**src/rtl/accel_port_buffer_pkg.sv**
```systemverilog
// accel_port_buffer_pkg: shared defaults and the count-width helper for the port buffer.
//   WIDTH_DEF / DEPTH_DEF : default data width and entries per direction
//   clog2(v)              : ceil(log2(v)), 0 for v<=1
package accel_port_buffer_pkg;

    localparam int WIDTH_DEF = 32;
    localparam int DEPTH_DEF = 8;

    function automatic int clog2(input int v);
        int r;
        r = 0;
        while ((1 << r) < v) r++;
        return r;
    endfunction

endpackage

```
**src/rtl/accel_port_buffer_sync_fifo.sv**
```systemverilog
// sync_fifo: single-clock FIFO with registered 1-cycle read data and registered level flags.
//   wr_en/wr_data    : push request; accepted when not full, or when full with a same-cycle accepted read
//   rd_en            : pop request; accepted only when count>0 (no fall-through at empty)
//   rd_data/rd_valid : popped word one cycle after the accepted read; data holds otherwise
//   count/empty/full : registered occupancy and flags, always consistent with each other
//   wr_acc/rd_acc    : combinational acceptance, used by the parent for error detection
module sync_fifo
    import accel_port_buffer_pkg::*;
#(
    parameter int WIDTH = WIDTH_DEF,
    parameter int DEPTH = DEPTH_DEF
) (
    input  logic                         clk,
    input  logic                         rst,
    input  logic                         wr_en,
    input  logic [WIDTH-1:0]             wr_data,
    input  logic                         rd_en,
    output logic [WIDTH-1:0]             rd_data,
    output logic                         rd_valid,
    output logic [clog2(DEPTH+1)-1:0]    count,
    output logic                         empty,
    output logic                         full,
    output logic                         wr_acc,
    output logic                         rd_acc
);

    localparam int CW = clog2(DEPTH + 1);
    localparam int PW = clog2(DEPTH);

    logic [WIDTH-1:0] mem [DEPTH];
    logic [PW-1:0]    wp_q, rp_q, wp_d, rp_d;
    logic [CW-1:0]    cnt_q, cnt_d;
    logic             empty_q, full_q;
    logic [WIDTH-1:0] rd_data_q;
    logic             rd_valid_q;

    assign rd_acc = rd_en && !empty_q;
    assign wr_acc = wr_en && (!full_q || rd_acc);

    // Pointers wrap explicitly so non-power-of-two depths work.
    always_comb begin
        wp_d  = wr_acc ? ((wp_q == PW'(DEPTH - 1)) ? '0 : wp_q + PW'(1)) : wp_q;
        rp_d  = rd_acc ? ((rp_q == PW'(DEPTH - 1)) ? '0 : rp_q + PW'(1)) : rp_q;
        cnt_d = (wr_acc && !rd_acc) ? cnt_q + CW'(1) :
                (rd_acc && !wr_acc) ? cnt_q - CW'(1) : cnt_q;
    end

    always_ff @(posedge clk or posedge rst) begin
        if (rst) begin
            wp_q       <= '0;
            rp_q       <= '0;
            cnt_q      <= '0;
            empty_q    <= 1'b1;
            full_q     <= 1'b0;
            rd_valid_q <= 1'b0;
            rd_data_q  <= '0;
        end else begin
            wp_q       <= wp_d;
            rp_q       <= rp_d;
            cnt_q      <= cnt_d;
            empty_q    <= (cnt_d == '0);
            full_q     <= (cnt_d == CW'(DEPTH));
            rd_valid_q <= rd_acc;
            if (rd_acc) rd_data_q <= mem[rp_q];
        end
    end

    // Storage is not reset; a simultaneous read of the same slot sees the old word.
    always_ff @(posedge clk) begin
        if (wr_acc) mem[wp_q] <= wr_data;
    end

    assign rd_data  = rd_data_q;
    assign rd_valid = rd_valid_q;
    assign count    = cnt_q;
    assign empty    = empty_q;
    assign full     = full_q;

endmodule

```
**src/rtl/accel_port_buffer.sv**
```systemverilog
// accel_port_buffer: bidirectional bus<->accelerator buffer built from two sync_fifo instances.
//   bus_wr_en/bus_wr_data        : bus push into the to-side
//   acc_get_req/acc_get_data/_valid : accelerator pop from the to-side (1-cycle latency)
//   acc_put_req/acc_put_data     : accelerator push into the from-side
//   bus_rd_en/bus_rd_data/_valid : bus pop from the from-side (1-cycle latency)
//   to_/from_ empty, full, count : level information for the bus controller
//   to_ovf, from_udf, err_clr    : sticky error flags and their clear
module accel_port_buffer
    import accel_port_buffer_pkg::*;
#(
    parameter int WIDTH = WIDTH_DEF,
    parameter int DEPTH = DEPTH_DEF
) (
    input  logic                      clk,
    input  logic                      rst,
    input  logic                      bus_wr_en,
    input  logic [WIDTH-1:0]          bus_wr_data,
    input  logic                      bus_rd_en,
    output logic [WIDTH-1:0]          bus_rd_data,
    output logic                      bus_rd_valid,
    input  logic                      acc_get_req,
    output logic [WIDTH-1:0]          acc_get_data,
    output logic                      acc_get_valid,
    input  logic                      acc_put_req,
    input  logic [WIDTH-1:0]          acc_put_data,
    output logic                      to_empty,
    output logic                      to_full,
    output logic                      from_empty,
    output logic                      from_full,
    output logic [clog2(DEPTH+1)-1:0] to_count,
    output logic [clog2(DEPTH+1)-1:0] from_count,
    output logic                      to_ovf,
    output logic                      from_udf,
    input  logic                      err_clr
);

    logic to_wr_acc, to_rd_acc, from_wr_acc, from_rd_acc;
    logic ovf_ev, udf_ev;
    logic to_ovf_q, from_udf_q;

    sync_fifo #(.WIDTH(WIDTH), .DEPTH(DEPTH)) u_to (
        .clk      (clk),
        .rst      (rst),
        .wr_en    (bus_wr_en),
        .wr_data  (bus_wr_data),
        .rd_en    (acc_get_req),
        .rd_data  (acc_get_data),
        .rd_valid (acc_get_valid),
        .count    (to_count),
        .empty    (to_empty),
        .full     (to_full),
        .wr_acc   (to_wr_acc),
        .rd_acc   (to_rd_acc)
    );

    sync_fifo #(.WIDTH(WIDTH), .DEPTH(DEPTH)) u_from (
        .clk      (clk),
        .rst      (rst),
        .wr_en    (acc_put_req),
        .wr_data  (acc_put_data),
        .rd_en    (bus_rd_en),
        .rd_data  (bus_rd_data),
        .rd_valid (bus_rd_valid),
        .count    (from_count),
        .empty    (from_empty),
        .full     (from_full),
        .wr_acc   (from_wr_acc),
        .rd_acc   (from_rd_acc)
    );

    // Any dropped push, from either side, is reported through the one overflow flag.
    // A get at empty is harmless for the accelerator, so only bus underflow is flagged.
    assign ovf_ev = (bus_wr_en && !to_wr_acc) || (acc_put_req && !from_wr_acc);
    assign udf_ev = bus_rd_en && !from_rd_acc;

    // A new error in the clearing cycle keeps the flag set.
    always_ff @(posedge clk or posedge rst) begin
        if (rst) begin
            to_ovf_q   <= 1'b0;
            from_udf_q <= 1'b0;
        end else begin
            to_ovf_q   <= ovf_ev ? 1'b1 : (err_clr ? 1'b0 : to_ovf_q);
            from_udf_q <= udf_ev ? 1'b1 : (err_clr ? 1'b0 : from_udf_q);
        end
    end

    assign to_ovf   = to_ovf_q;
    assign from_udf = from_udf_q;

endmodule
```
**config.mk**
```make
export PLATFORM = ihp-sg13g2
export DESIGN_NAME = accel_port_buffer
export DESIGN_NICKNAME = d
export VERILOG_FILES = /design/src/rtl/accel_port_buffer_pkg.sv /design/src/rtl/accel_port_buffer_sync_fifo.sv /design/src/rtl/accel_port_buffer.sv
export SDC_FILE = /design/constraint.sdc
export NUM_CORES = 1
export LEC_CHECK = 0
export ABC_AREA = 1
export BUFFER_PORTS_ARGS = -buffer_cell sg13g2_buf_2
export CORE_MARGIN = 25
export CORE_UTILIZATION = 35
export CTS_BUF_LIST = sg13g2_buf_16
export CTS_CLUSTER_DIAMETER = 80
export CTS_CLUSTER_SIZE = 8
export DETAILED_ROUTE_END_ITERATION = 8
export GPL_TIMING_DRIVEN = 0
export PLACE_DENSITY = 0.52
export SLEW_MARGIN = 40
export SYNTH_ARGS = -nofsm -noshare
export SYNTH_HDL_FRONTEND = slang
export SYNTH_SLANG_ARGS = --single-unit
```
**constraint.sdc**
```tcl
create_clock -name clk -period 4.5 [get_ports clk]
set_input_delay 1.125 -clock clk [delete_from_list [all_inputs] [get_ports clk]]
set_output_delay 1.125 -clock clk [all_outputs]
set_load 0.02 [all_outputs]
```
# ---- Word-level counts from Yosys, hierarchy flattened
# Memories as Yosys holds them, arrays and structs flattened. A register that Yosys moved wholly into a read port is not among the register bits.
# Index checks and enable logic that the tools add are counted.
dict set report word_totals {
  input_bits 71
  ram_bits 512
  ff_bits 28
  wordCells 71
  mem_count 2
}
# name depth width read_ports rd_clocked_by_memory_dff wr line_no
set mem_list {}
lappend mem_list {u_from.mem 8 32 1 1 1 accel_port_buffer_sync_fifo.sv:30} ;# logic [WIDTH-1:0] mem [DEPTH];
lappend mem_list {u_to.mem 8 32 1 1 1 accel_port_buffer_sync_fifo.sv:30}
dict set report op_classes {
  add_sub_neg 8
  eq_ne 6
  mux 15
  reduce_logical 26
}
# cell n
set op_table {}
lappend op_table {{two-way mux 4 bit} 4}
lappend op_table {{adder 3 x 1 -> 3 bit, second input constant} 4}
lappend op_table {{equality test 3 bit, second input constant} 4}
lappend op_table {{two-way mux 3 bit} 4}
lappend op_table {{logical AND 1 bit} 11}
lappend op_table {{adder 4 x 1 -> 4 bit, second input constant} 2}
lappend op_table {{equality test 4 bit, second input constant} 2}
lappend op_table {{logical NOT 1 bit} 8}
lappend op_table {{logical NOT 4 bit} 2}
lappend op_table {{subtractor 4 x 1 -> 4 bit, second input constant} 2}
lappend op_table {{two-way mux 1 bit} 7}
lappend op_table {{nonzero test 2 bit} 2}
lappend op_table {{logical OR 1 bit} 3}

# ---- Longest topological paths before layout
# Gate-level depths: netlist (run 1).
dict set report logic_depth {
  depth_word 9
  ltp_mapped 11
  mapped_depth_nobuf 10
}

# ---- By module
# From an unflattened synthesis (run 1), not the netlist that was laid out.
dict set report unflattened {
  cells_unflattened 3086
  hier_area_um2 51131.1
}
# mod cells_per_inst seq_area_each_um2 area_each_um2 n_inst
set modules_own_cells {}
lappend modules_own_cells {{sync_fifo (u_from)} 1541 14745.6 25742.5 1}
lappend modules_own_cells {{sync_fifo (u_to)} 1532 14745.6 25205.4 1}
lappend modules_own_cells {accel_port_buffer 13 98.0 183.3 1}

# ---- Worst setup path before layout (run 1)
# Ideal clock, no wire load.
dict set report synth_path {
  path_type {input -> register}
  from {input acc_get_req}
  to {memory u_to.mem[4][0] (netlist name)}
  stages 9
  t_arrival_ns 1.822
  slack_ns 2.550
  setup_ns 0.127
  cell_sequence {nand2_2 -> buf_8 -> nand2_2 -> nand2_2 -> inv_8 -> nand3_1 -> buf_8 -> buf_16 -> o21ai_1}
}
dict set report synth_between {
  elab_chain_len 5
}
# item line_no
set synth_rtl {}
lappend synth_rtl {{from (decl)} accel_port_buffer.sv:21} ;# input logic acc_get_req,
lappend synth_rtl {{logical AND 1 bit} accel_port_buffer_sync_fifo.sv:37} ;# assign rd_acc = rd_en && !empty_q;
lappend synth_rtl {{logical OR 1 bit} accel_port_buffer_sync_fifo.sv:38} ;# assign wr_acc = wr_en && (!full_q || rd_acc);
lappend synth_rtl {{logical AND 1 bit} accel_port_buffer_sync_fifo.sv:38}
lappend synth_rtl {{two-way mux 1 bit} accel_port_buffer_sync_fifo.sv:70} ;# if (wr_acc) mem[wp_q] <= wr_data;
lappend synth_rtl {{two-way mux 1 bit (implied by the code)} accel_port_buffer_sync_fifo.sv:70}
lappend synth_rtl {{to (decl)} accel_port_buffer_sync_fifo.sv:30}
# No other way between the ends.

# ---- Final worst setup path (run 1)
dict set report layout_path {
  from {input acc_get_req}
  to {memory u_to.mem[3][13] (netlist name)}
}
# The elaborated chain is that of the path after synthesis.

==> results of run 1 <==
-- power by group through the flow --
| stage | logic [W] | clock network (W) | registers, W |
|---|---|---|---|
| floorplan | 0.00436 | 0 | 0.0115 |
| global placement | 0.00684 | 0 | 0.0115 |
| detailed placement | 0.00745 | 0 | 0.0115 |
| CTS | 0.00747 | 0.00500 | 0.0115 |
| global route | 0.00821 | 0.00520 | 0.0116 |
| finish | 0.00745 | 0.00498 | 0.0115 |
-- routing by layer --
metal,part of all wire,up-vias
Metal1,-,11887
Metal2,0.48,10993
Metal3,0.49,459
Metal4,0.027,22
Metal5,0.0046,-
-- registers in the layout (all words and copies together) (netlist names), 3 cells and up --
signal,flops
u_from.rd_data,32
u_from.mem,256
u_to.rd_data,32
u_to.count,4
u_to.wp_q,3
u_to.mem,256
u_from.wp_q,3
u_from.rp_q,3
u_from.count,4
u_to.rp_q,3
-- final timing paths --
path | startpoint | to | slack [ns] | depth (start not counted)
worst max-delay path | acc_get_req | u_to.mem[3][13] | 1.67 | 15
worst min-delay path | u_to.mem[0][1] | u_to.mem[0][1] | 0.28 | 2
worst max register to register | u_from.rp_q[2] | u_from.rd_data[0] | 2.28 | 10
worst min register to register | u_to.mem[0][1] | u_to.mem[0][1] | 0.28 | 2
max in group asynchronous | rst | u_to.rp_q[1] | 2.25 | 5
min in group asynchronous | rst | u_from.rd_valid | 1.52 | 3
-- cells by family after synthesis --
group | Yosys count | share of synthesized area
and+or+nand+nor | 1260 | 0.2096
AOI/OAI and AO/OA | 723 | 0.1256
DFF | 604 | 0.5582
buffers and inverters | 386 | 0.1035
xor gates and xnor gates | 11 | 0.003012
other | 1 | 0.0001369
-- worst register-to-register path, stage delays in order (launching register included) --
cell,delay (ns)
dfrbpq_1,0.17
buf_4,0.09
buf_1,0.20
inv_1,0.08
buf_2,0.14
buf_1,0.36
buf_2,0.23
buf_1,0.36
nand3_1,0.20
nand3_1,0.19
o21ai_1,0.07
-- synthesized netlist by cell type (2+ instances only) --
cell,instances
inv_8,2
a22oi_1,52
a21oi_1,83
inv_2,3
buf_8,28
buf_16,48
nor2b_2,3
nor2_1,19
buf_2,54
nor3_1,3
nand3_1,322
nand2_2,232
nand2b_1,251
buf_1,21
nor2_2,5
buf_4,76
xnor2_1,10
dfrbpq_1,604
inv_1,153
nand2_1,416
o21ai_1,587
and3_1,6
-- cell usage in the layout (no fill, tap or decap), drive strengths merged --
master / netlist / final
nand2: 648 / 648
xnor2: 10 / 10
inv: 159 / 171
a21oi: 84 / 84
and3: 6 / 6
nand3: 322 / 322
nor2: 24 / 24
a22oi: 52 / 52
dfrbpq: 604 / 604
xor2: 1 / 1
tiehi: 1 / 512
nand4: 1 / 1
o21ai: 587 / 587
nor3: 4 / 4
buf: 227 / 703
nand2b: 251 / 251
nor2b: 4 / 4
-- through the flow --
stage / instances / instance area [um2] / setup WS (ns) / total power, W / hold WS (ns)
2_1_floorplan: 3496 / 56720 / 1.579 / 0.01585 / 0.2646
3_3_place_gp: 3645 / 58070 / 0.07882 / 0.01832 / 0.2738
3_5_place_dp: 3872 / 59720 / 1.353 / 0.01894 / 0.2766
4_1_cts: 3984 / 64340 / 1.751 / 0.02392 / 0.2835
5_1_grt: 3984 / 64340 / 1.640 / 0.02504 / 0.2950
6_report: 3984 / 64340 / 1.669 / 0.02389 / 0.2833
-- final cells by class --
cell class,count,area share
Sequential cell,604,0.4599
Multi-Input combinational cell,1994,0.2787
Buffer,227,0.07124
Clock buffer,100,0.07050
Tie cell,512,0.05776
Timing Repair Buffer,376,0.04662
Inverter,159,0.01402
Clock inverter,12,0.001241
==> impl_results.md, run 1 <==
* Global route overflow at 0
* WL/cell at about 40 um
* Peak fanout along the critical path at 8
* Initial antenna violation count at 0
* Dominant cells by area after synthesis: dfrbpq_1 56%, o21ai_1 10%, nand2_1 5.7%
* Via Count at 23361
* Pint at 0.01676 W
* Share of cells above drive strength 1 at 0.1780
* Max Clk Rate at between 300 and 400 MHz
* Port Buffer Count at 149
* CTS Sinks at 604
* CP Capture Type: flip-flop
* # Post-CTS Setup Buffers at 0
* Metal4 GRT Util at 0.003142
* CTS root buffer: buf_16
* Die area at 192900 um2
* Syn. warnings at 1
* Worst-path clk slew at about 0.030 ns
* DRC at 0
* TritonRoute pass-1 iters at 5
* CTS Buf Count at 97
* Pleak at 5727 nW
* Post-synth top area share at 0.5582
* Sw Share at 0.2985
* FP Rows at 102
* Fillcell total at 9136
* Startpoint types: primary input
* P per Cell Area at 371.4 nW/um2
* Worst Path Arrival at just over 3 ns
* Max-fanout violation count at 1
* H-tree depth at 4
* Routed Antenna Nets at 0
* N_diodes at 0
* Post-synth top flop: dfrbpq_1
* Critical path type: in2reg
* CTS hold repair buffers at 0
* Required @ worst endpoint at approximately 4.7 ns
* Metal2 Wirelength at 75210 um
* DPL Wire Length at 120500 um
* DIE HEIGHT at about 440 um
* Global-route layer with the greatest usage: Metal2
* Clock network power share at 0.208
* Fin util at 0.4297
* FF+latch area at 29590 um2
* Hold Fails Final Rpt at 0
* Metal2 usage at 0.2293
* CP Buf/Inv Count at 9
* GPL Wtd Cong at 0.4637
* Routed WL at ~160000 um
* Worst-Margin Slew at 0.6305 ns
* Max incr delay on CP at 0.37 ns
* Comb power frac at 0.312
* # setup viols final at 0
* Synth unique cells at 29
* Vias in the first global route at 24162
* Clock Tree Buf Depth at 3
* Global-route wire length before repair at 215100 um
* Area of the multi-input gates at ~18000 um2
* RSZ-0062 raised after global routing: false
* Routed wl Metal4 at roughly 4200 um
* Psw at 0.007131 W
* Final worst path period need at 2.831 ns
* CP Cell Sequence: buf_2 -> nand2_2 -> buf_8 -> nand2_2 -> nand2_2 -> inv_8 -> buf_1 -> nand3_1 -> buf_4 -> buf_16 -> buf_1 -> buf_16 -> buf_1 -> nand2_2 -> o21ai_1
* Delay-heaviest family, CP: buffers and inverters
* GR Layer Usage Metal3 at 0.1864
* Area delta synth->final at 21.36%
* Final critical-path share of the clock period at 0.6292
* CTS resizes at 0
* Register area share after synthesis at 0.5582
* Worst hold-check path type: reg2reg
* Synth area leader: dfrbpq_1
* Sum Neg Setup Slack at 0 ns
* First DRT Iteration DRCs at 1316
* Critical-path top delay cell: buf_1
* Synthesized flop and latch total at 604
* Mean Syn Cell Area at 17.76 um2
* MaxCap Viol Count at 0
* Core box area at ~150000 um2
* Peak supply drop at 16760 uV
* Post-layout net count at between 4000 and 5000
* IO Pins at ~150
* Initial core utilization at 0.3541
* Slew headroom at 0.7485
* Failing checks: max-fanout violations
* Drt via density at 5.864
* Cells after synthesis at 2985
* CTS tree: built
* Seq pwr share at 0.480
* N_taps at 0
* Metal3 wire len at 75760 um
* Fin. max-slew vios at 0
* CP most frequent cell: nand2_2
* Worst-Skew Late Latency at 0.35 ns
* GRT Util Overall at 0.1042
* Pin count of the biggest net entering global routing at 17
* Setup Skew at 0.009472 ns
* Die Span X at 439.2 um
* Mapped Area at about 53000 um2
* Status: finished with violations
No activity file was read; power rests on OpenSTA's default activity.
==> run 2, diff against run 1 <==
--- a/config.mk
+++ b/config.mk
@@ -14,7 +14,7 @@
 export CTS_CLUSTER_SIZE = 8
 export DETAILED_ROUTE_END_ITERATION = 8
 export GPL_TIMING_DRIVEN = 0
-export PLACE_DENSITY = 0.52
+export PLACE_DENSITY = 0.54
 export SLEW_MARGIN = 40
 export SYNTH_ARGS = -nofsm -noshare
 export SYNTH_HDL_FRONTEND = slang
==> constraint.sdc (replaced) <==
create_clock -name clk -period 2.4 [get_ports clk]
set_input_delay 0.6 -clock clk [delete_from_list [all_inputs] [get_ports clk]]
set_output_delay 0.6 -clock clk [all_outputs]
set_load 0.02 [all_outputs]
==> run 2 against run 1 <==
  * The flow still finishes with violations (max-fanout violations)
  * Via count is 1.4% higher
  * Final cell count hardly changed
  * Worst setup slack worse by 1.5 ns
  * Die area stayed put
  * Combinational power is 88% higher
  * Sequential share of layout area hardly changed
  * Critical endpoint is now u_to.mem[3][20]
==> impl_results.md, run 2 (synthesis results as in run 1) <==
* Max incr delay on CP at 0.38 ns (was 0.37 ns)
* Critical-path top delay cell: buf_1 (unchanged)
* Worst-Margin Slew at 0.6980 ns (was 0.6305 ns)
* IO Pins at 151 (unchanged)
* Vias in the first global route at 23945 (was 24162)
* Area of the multi-input gates at 17930 um2 (unchanged)
* First DRT Iteration DRCs at 1413 (was 1316)
* P per Cell Area at 695.0 nW/um2 (was 371.4 nW/um2)
* CTS resizes at 0 (unchanged)
* Pleak at 5723 nW (was 5727 nW)
* Metal3 wire len at 73850 um (was 75760 um)
* Pre-CTS setup slack at -0.1679 ns (was 1.353 ns)
* Reg-to-reg endpoint: u_to.mem[3][20] (was u_from.rd_data[0])
* Status: finished with violations (unchanged)
* # Post-CTS Setup Buffers at 0 (unchanged)
* Routed wl Metal4 at 5651 um (was 4157 um)
* CTS root buffer: buf_16 (unchanged)
* Metal2 Wirelength at 74290 um (was 75210 um)
* RSZ-0062 raised after global routing: false (unchanged)
* Initial core utilization at 0.3541 (unchanged)
* Critical path type: in2reg (unchanged)
* Regs by FF count: u_from.mem: 256 flops, u_to.mem: 256 flops (unchanged)
* DPL Wire Length at 118400 um (was 120500 um)
* Max-fanout violation count at 1 (unchanged)
* FF+latch area at 29590 um2 (unchanged)
* Hold Fails Final Rpt at 0 (unchanged)
* Clock Tree Buf Depth at 3 (unchanged)
* Setup Skew at 0.01479 ns (was 0.009472 ns)
* Worst hold-check path type: reg2reg (unchanged)
* Sw Share at 0.2984 (was 0.2985)
* R2R Path Start: u_to.empty (was u_from.rp_q[2])
* Peak supply drop at 16160 uV (was 16760 uV)
* Delay-heaviest family, CP: buffers and inverters (unchanged)
* Die area at 192900 um2 (unchanged)
* Sum Neg Setup Slack at 0 ns (unchanged)
* Initial antenna violation count at 0 (unchanged)
* Worst Path Arrival at 2.41 ns (was 3.04 ns)
* Psw at 0.01334 W (was 0.007131 W)
* TritonRoute pass-1 iters at 5 (unchanged)
* Port Buffer Count at 149 (unchanged)
* Failing checks: max-fanout violations (unchanged)
* Min-delay src: u_to.mem[4][13] (was u_to.mem[0][1])
* CP most frequent cell: nand2_2 (unchanged)
* CTS tree: built (unchanged)
* Routed Antenna Nets at 0 (unchanged)
* Comb power frac at 0.312 (about the same)
* DIE HEIGHT at 439.2 um (unchanged)
* CTS Buf Count at 97 (unchanged)
* Core box area at 149700 um2 (unchanged)
* Final critical-path share of the clock period at 0.9229
* CP Cell Sequence: buf_2 -> nand2_2 -> buf_8 -> nand2_2 -> nand2_2 -> inv_8 -> buf_1 -> nand3_1 -> buf_4 -> buf_16 -> buf_1 -> buf_16 -> buf_1 -> nand2_2 -> o21ai_1 (unchanged)
* Worst-path clk slew at 0.03 ns (about the same)
* MaxCap Viol Count at 0 (unchanged)
* DRC at 0 (unchanged)
* # setup viols final at 0 (unchanged)
* R2r setup slk at 0.32 ns (was 2.28 ns)
* Global route overflow at 0 (unchanged)
* Drt via density at 5.947 (was 5.864)
* Worst hold path cell count at 2 (unchanged)
* Routed WL at 153900 um (was 155800 um)
* Die Span X at 439.2 um (unchanged)
* Peak fanout along the critical path at 8 (unchanged)
* GPL Wtd Cong at 0.4622 (was 0.4637)
* CP Buf/Inv Count at 9 (unchanged)
* Worst-Skew Late Latency at 0.35 ns (about the same)
* Min-Delay Endpoint: u_to.mem[4][13] (was u_to.mem[0][1])
* CTS hold repair buffers at 0 (unchanged)
* Max Clk Rate at 451.5 MHz
* Share of cells above drive strength 1 at 0.1782 (was 0.1780)
* H-tree depth at 4 (unchanged)
* Most frequent cells in the layout: 604 x dfrbpq_1, 587 x o21ai_1, 512 x tiehi, 416 x nand2_1, 322 x nand3_1 (unchanged)
* Seq pwr share at 0.481 (was 0.480)
* Final worst path period need at 2.215 ns
* Clock network power share at 0.207 (was 0.208)
* Global-route wire length before repair at 212100 um (was 215100 um)
* Startpoint types: primary input (unchanged)
* Pint at 0.03136 W (was 0.01676 W)
* Final setup margin at 0.1850 ns (was 1.669 ns)
* GRT Util Overall at 0.1024 (was 0.1042)
* Fillcell total at 9171 (was 9136)
* Reg2Reg Depth at 14 (was 10)
* Area delta synth->final at 21.33% (was 21.36%)
* Commonest non-fill, non-tap cell in the layout: dfrbpq_1 (unchanged)
* Required @ worst endpoint at 2.60 ns (was 4.71 ns)
* Post-layout net count at 4043 (was 4042)
* N_taps at 0 (unchanged)
* Fin. max-slew vios at 0 (unchanged)
* FP Rows at 102 (unchanged)
* Pin count of the biggest net entering global routing at 17 (unchanged)
* Via Count at 23699 (was 23361)
* CP Capture Type: flip-flop (unchanged)
* Slew headroom at 0.7216 (was 0.7485)
* Uppermost routed layer: Metal5 (unchanged)
* WL/cell at 38.61 um (was 39.12 um)
* CTS Sinks at 604 (unchanged)
run 2: cell types whose count changed in the layout (fill, tap and decap cells not counted), sizes merged:
cell,previous run,this run
antennanp,0,1
run 2: power groups by stage:
| stage | Combinational [W] | Clock, W | Sequential, W |
|---|---|---|---|
| after floorplan | 0.00818 | 0 | 0.0215 |
| after global placement | 0.0127 | 0 | 0.0215 |
| after detailed placement | 0.0139 | 0 | 0.0216 |
| after CTS | 0.0139 | 0.00929 | 0.0215 |
| after global routing | 0.0153 | 0.00968 | 0.0218 |
| final | 0.0140 | 0.00927 | 0.0215 |
run 2: tightest hold or removal path, cell delays in order, from the launching register on:
cell	delay, ns
dfrbpq_1	0.18
nand2_2	0.03
o21ai_1	0.03
run 2: routing by layer:
metal	global-route usage	up-vias
Metal5	0	-
Metal4	0.001972	14
Metal3	0.1799	604
Metal2	0.2321	11188
Metal1	-	11893
run 2: layout make-up:
cell class / count / area share
Buffer: 227 / 0.07126
Tie cell: 512 / 0.05777
Antenna cell: 1 / 0.00008463
Sequential cell: 604 / 0.4600
Clock inverter: 12 / 0.001467
Inverter: 159 / 0.01402
Clock buffer: 99 / 0.06982
Timing Repair Buffer: 377 / 0.04674
Multi-Input combinational cell: 1994 / 0.2788
run 2: how the worst max path moves through the flow:
stage	cells after the start	slack (ns)	end	startpoint
detailed placement	15	-0.17	u_to.mem[3][20]	acc_get_req
finish	15	0.19	u_to.mem[3][20]	acc_get_req
global route	14	0.13	u_to.mem[5][19]	acc_get_req
global placement	2	-1.47	u_from.rd_data[8]	rst
floorplan	1	0.004	from_udf	rst
CTS	14	0.23	u_to.mem[3][10]	acc_get_req
run 2: per-stage QoR:
step	instance area, um2	hold slack [ns]	utilization	power (W)	instances
floorplan	56720	0.2646	-	0.02971	3496
global placement	58070	0.2741	0.3879	0.03423	3645
detailed placement	59730	0.2786	0.3989	0.03543	3873
CTS	64310	0.2858	0.4296	0.04468	3984
global route	64310	0.2913	0.4296	0.04676	3984
finish	64320	0.2826	0.4296	0.04470	3985
==> run 3, diff against run 2 <==
--- a/config.mk
+++ b/config.mk
@@ -6,15 +6,15 @@
 export NUM_CORES = 1
 export LEC_CHECK = 0
 export ABC_AREA = 1
-export BUFFER_PORTS_ARGS = -buffer_cell sg13g2_buf_2
+export CORE_ASPECT_RATIO = 1.25
 export CORE_MARGIN = 25
 export CORE_UTILIZATION = 35
 export CTS_BUF_LIST = sg13g2_buf_16
-export CTS_CLUSTER_DIAMETER = 80
 export CTS_CLUSTER_SIZE = 8
 export DETAILED_ROUTE_END_ITERATION = 8
+export DONT_BUFFER_PORTS = 1
 export GPL_TIMING_DRIVEN = 0
-export PLACE_DENSITY = 0.54
+export PLACE_DENSITY = 0.52
 export SLEW_MARGIN = 40
 export SYNTH_ARGS = -nofsm -noshare
 export SYNTH_HDL_FRONTEND = slang
==> run 3 against run 2 <==
  * The run still ends with max-fanout violations unresolved
  * Routed wire length rose by 1.2%
  * Sequential cell count unchanged
  * Final cell count down 4.1%
  * Register-to-register slack worse by 0.03 ns
  * Critical path depth is 2 lower
  * Critical endpoint is now u_to.mem[4][29]
  * Largest cell class unchanged
==> impl_results.md, run 3 (synthesis results as in run 1) <==
* Worst-Skew Late Latency at 0.34 ns (was 0.35 ns)
* Metal2 usage at 0.2680 (was 0.2321)
* GR Layer Usage Metal3 at 0.1493 (was 0.1799)
* H-tree depth at 4 (unchanged)
* Required @ worst endpoint at 2.60 ns (about the same)
* FF+latch area at 29590 um2 (unchanged)
* N_taps at 0 (unchanged)
* CTS Sinks at 604 (unchanged)
* Global-route wire length before repair at 213000 um (was 212100 um)
* Routed WL at 155700 um (was 153900 um)
* Area delta synth->final at 18.45% (was 21.33%)
* Setup Skew at 0.007993 ns (was 0.01479 ns)
* MaxCap Viol Count at 0 (unchanged)
* Comb power frac at 0.296 (was 0.312)
* Peak supply drop at 18490 uV (was 16160 uV)
* Final critical-path share of the clock period at 0.9093 (was 0.9229)
* Critical path type: in2reg (unchanged)
* Failing checks: max-fanout violations (unchanged)
* FP Rows at 114 (was 102)
* N_diodes at 0 (was 1)
* Final worst path period need at 2.182 ns (was 2.215 ns)
* Worst-Margin Slew at 0.6001 ns (was 0.6980 ns)
* Metal4 GRT Util at 0.006949 (was 0.001972)
* Psw at 0.01310 W (was 0.01334 W)
* TritonRoute pass-1 iters at 5 (unchanged)
* Drt via density at 6.154 (was 5.947)
* WL/cell at 40.72 um (was 38.61 um)
* # Post-CTS Setup Buffers at 0 (unchanged)
* Hold Fails Final Rpt at 0 (unchanged)
* Max Clk Rate at 458.2 MHz (was 451.5 MHz)
* Min-delay src: u_to.mem[0][14] (was u_to.mem[4][13])
* Final Instance Area at 62790 um2 (was 64320 um2)
* Peak fanout along the critical path at 8 (unchanged)
* Initial antenna violation count at 3 (was 0)
* Fin. max-slew vios at 0 (unchanged)
* R2r setup slk at 0.29 ns (was 0.32 ns)
* Reg2Reg Depth at 13 (was 14)
* Global-route layer with the greatest usage: Metal2 (unchanged)
* Startpoint types: primary input (unchanged)
* GPL Wtd Cong at 0.4836 (was 0.4622)
* Pint at 0.03088 W (was 0.03136 W)
* Initial core utilization at 0.3540 (was 0.3541)
* # setup viols final at 0 (unchanged)
* Critical-path top delay cell: buf_1 (unchanged)
* Max-fanout violation count at 1 (unchanged)
* Share of cells above drive strength 1 at 0.1444 (was 0.1782)
* Core box area at 149800 um2 (was 149700 um2)
* CTS root buffer: buf_16 (unchanged)
* Clock Tree Buf Depth at 3 (unchanged)
* Fillcell total at 9165 (was 9171)
* Status: finished with violations (unchanged)
* Sw Share at 0.2979 (was 0.2984)
* CP most frequent cell: nand2_2 (unchanged)
* IO Pins at 151 (unchanged)
* Pin count of the biggest net entering global routing at 17 (unchanged)
* GRT Util Overall at 0.1030 (was 0.1024)
* R2R Path Start: u_to.empty (unchanged)
* CTS Buf Count at 93 (was 97)
* Clock network power share at 0.206 (was 0.207)
* Die area at 193100 um2 (was 192900 um2)
* Final cell count without fillers at 3823 (was 3985)
* Port Buffer Count at 0 (was 149)
* Worst Path Arrival at 2.38 ns (was 2.41 ns)
* CP Cell Sequence: nand2_2 -> buf_8 -> nand2_2 -> nand2_2 -> inv_8 -> buf_1 -> nand3_1 -> buf_8 -> buf_1 -> buf_16 -> buf_1 -> nand2_2 -> o21ai_1 (was buf_2 -> nand2_2 -> buf_8 -> nand2_2 -> nand2_2 -> inv_8 -> buf_1 -> nand3_1 -> buf_4 -> buf_16 -> buf_1 -> buf_16 -> buf_1 -> nand2_2 -> o21ai_1)
* Vias in the first global route at 23337 (was 23945)
* Post-layout net count at 3891 (was 4043)
* DPL Wire Length at 120600 um (was 118400 um)
* Regs by FF count: u_from.mem: 256 flops, u_to.mem: 256 flops (unchanged)
* Die Span X at 398.1 um (was 439.2 um)
* Worst hold-check path type: reg2reg (unchanged)
* RSZ-0062 raised after global routing: false (unchanged)
* Routed Antenna Nets at 0 (unchanged)
* CTS hold repair buffers at 0 (unchanged)
* Commonest non-fill, non-tap cell in the layout: dfrbpq_1 (unchanged)
* DIE HEIGHT at 485.1 um (was 439.2 um)
* Slew headroom at 0.7607 (was 0.7216)
* Via Count at 23526 (was 23699)
* Global route overflow at 0 (unchanged)
* Area of the multi-input gates at 17930 um2 (unchanged)
* Worst hold path cell count at 2 (unchanged)
* P per Cell Area at 700.6 nW/um2 (was 695.0 nW/um2)
* CTS tree: built (unchanged)
* Post-placement cell area at 58380 um2 (was 59730 um2)
* Seq pwr share at 0.499 (was 0.481)
* Placed cell count at 3725 (was 3873)
* CP Capture Type: flip-flop (unchanged)
* DRC at 0 (unchanged)
* First DRT Iteration DRCs at 1613 (was 1413)
* Pleak at 5818 nW (was 5723 nW)
* Most frequent cells in the layout: 604 x dfrbpq_1, 587 x o21ai_1, 512 x tiehi, 416 x nand2_1, 322 x nand3_1 (unchanged)
* Crit path from: acc_get_req (unchanged)
* Worst-path clk slew at 0.03 ns (about the same)
* Max incr delay on CP at 0.44 ns (was 0.38 ns)
* CTS resizes at 0 (unchanged)
run 3: layout make-up:
type	count	share of cell area
flip-flops and latches	604	0.4712
repair buffers	229	0.02647
inverters	159	0.01436
tie cells	512	0.05918
plain buffers	227	0.07299
clock inverters	1	0.0001734
multi-input cells	1994	0.2856
clock buffers	97	0.07007
run 3: worst paths after layout:
| kind | end |
|---|---|
| setup / recovery | u_to.mem[4][29] |
| min in group asynchronous | u_to.wp_q[1] |
| hold / removal | u_to.mem[0][14] |
| hold reg to reg | u_to.mem[0][14] |
| setup reg to reg | u_to.mem[4][29] |
| max in group asynchronous | u_to.rd_data[13] |
run 3: per-layer routing:
metal | wire [um] | vias up
Metal2 | 84870 | 11227
Metal3 | 62070 | 716
Metal4 | 8687 | 8
Metal5 | 42 | -
Metal1 | - | 11575
run 3: critical path: cells and delay by family:
kind                   cells  cell delay (ns)
buffers and inverters      7             1.35
AND/OR/NAND/NOR            5             0.37
AO/OA/AOI/OAI              1             0.06
run 3: through the flow:
stage	setup TNS (ns)	setup slack, ns	util	total power [W]	hold slack, ns
global route	0	0.1143	0.4193	0.04611	0.2410
floorplan	0	0.003945	-	0.02971	0.2646
CTS	0	0.2572	0.4193	0.04413	0.2368
global placement	-104.98	-1.312	0.3788	0.03397	0.2745
detailed placement	-6.018	-0.1482	0.3899	0.03505	0.2758
finish	0	0.2176	0.4193	0.04399	0.2831
run 3: power groups by stage:
stage | logic (W) | registers (W) | clock network (W)
after global routing | 0.0144 | 0.0223 | 0.00949
after global placement | 0.0119 | 0.0220 | 0
after detailed placement | 0.0130 | 0.0221 | 0
after CTS | 0.0130 | 0.0220 | 0.00912
after floorplan | 0.00818 | 0.0215 | 0
final | 0.0130 | 0.0219 | 0.00906
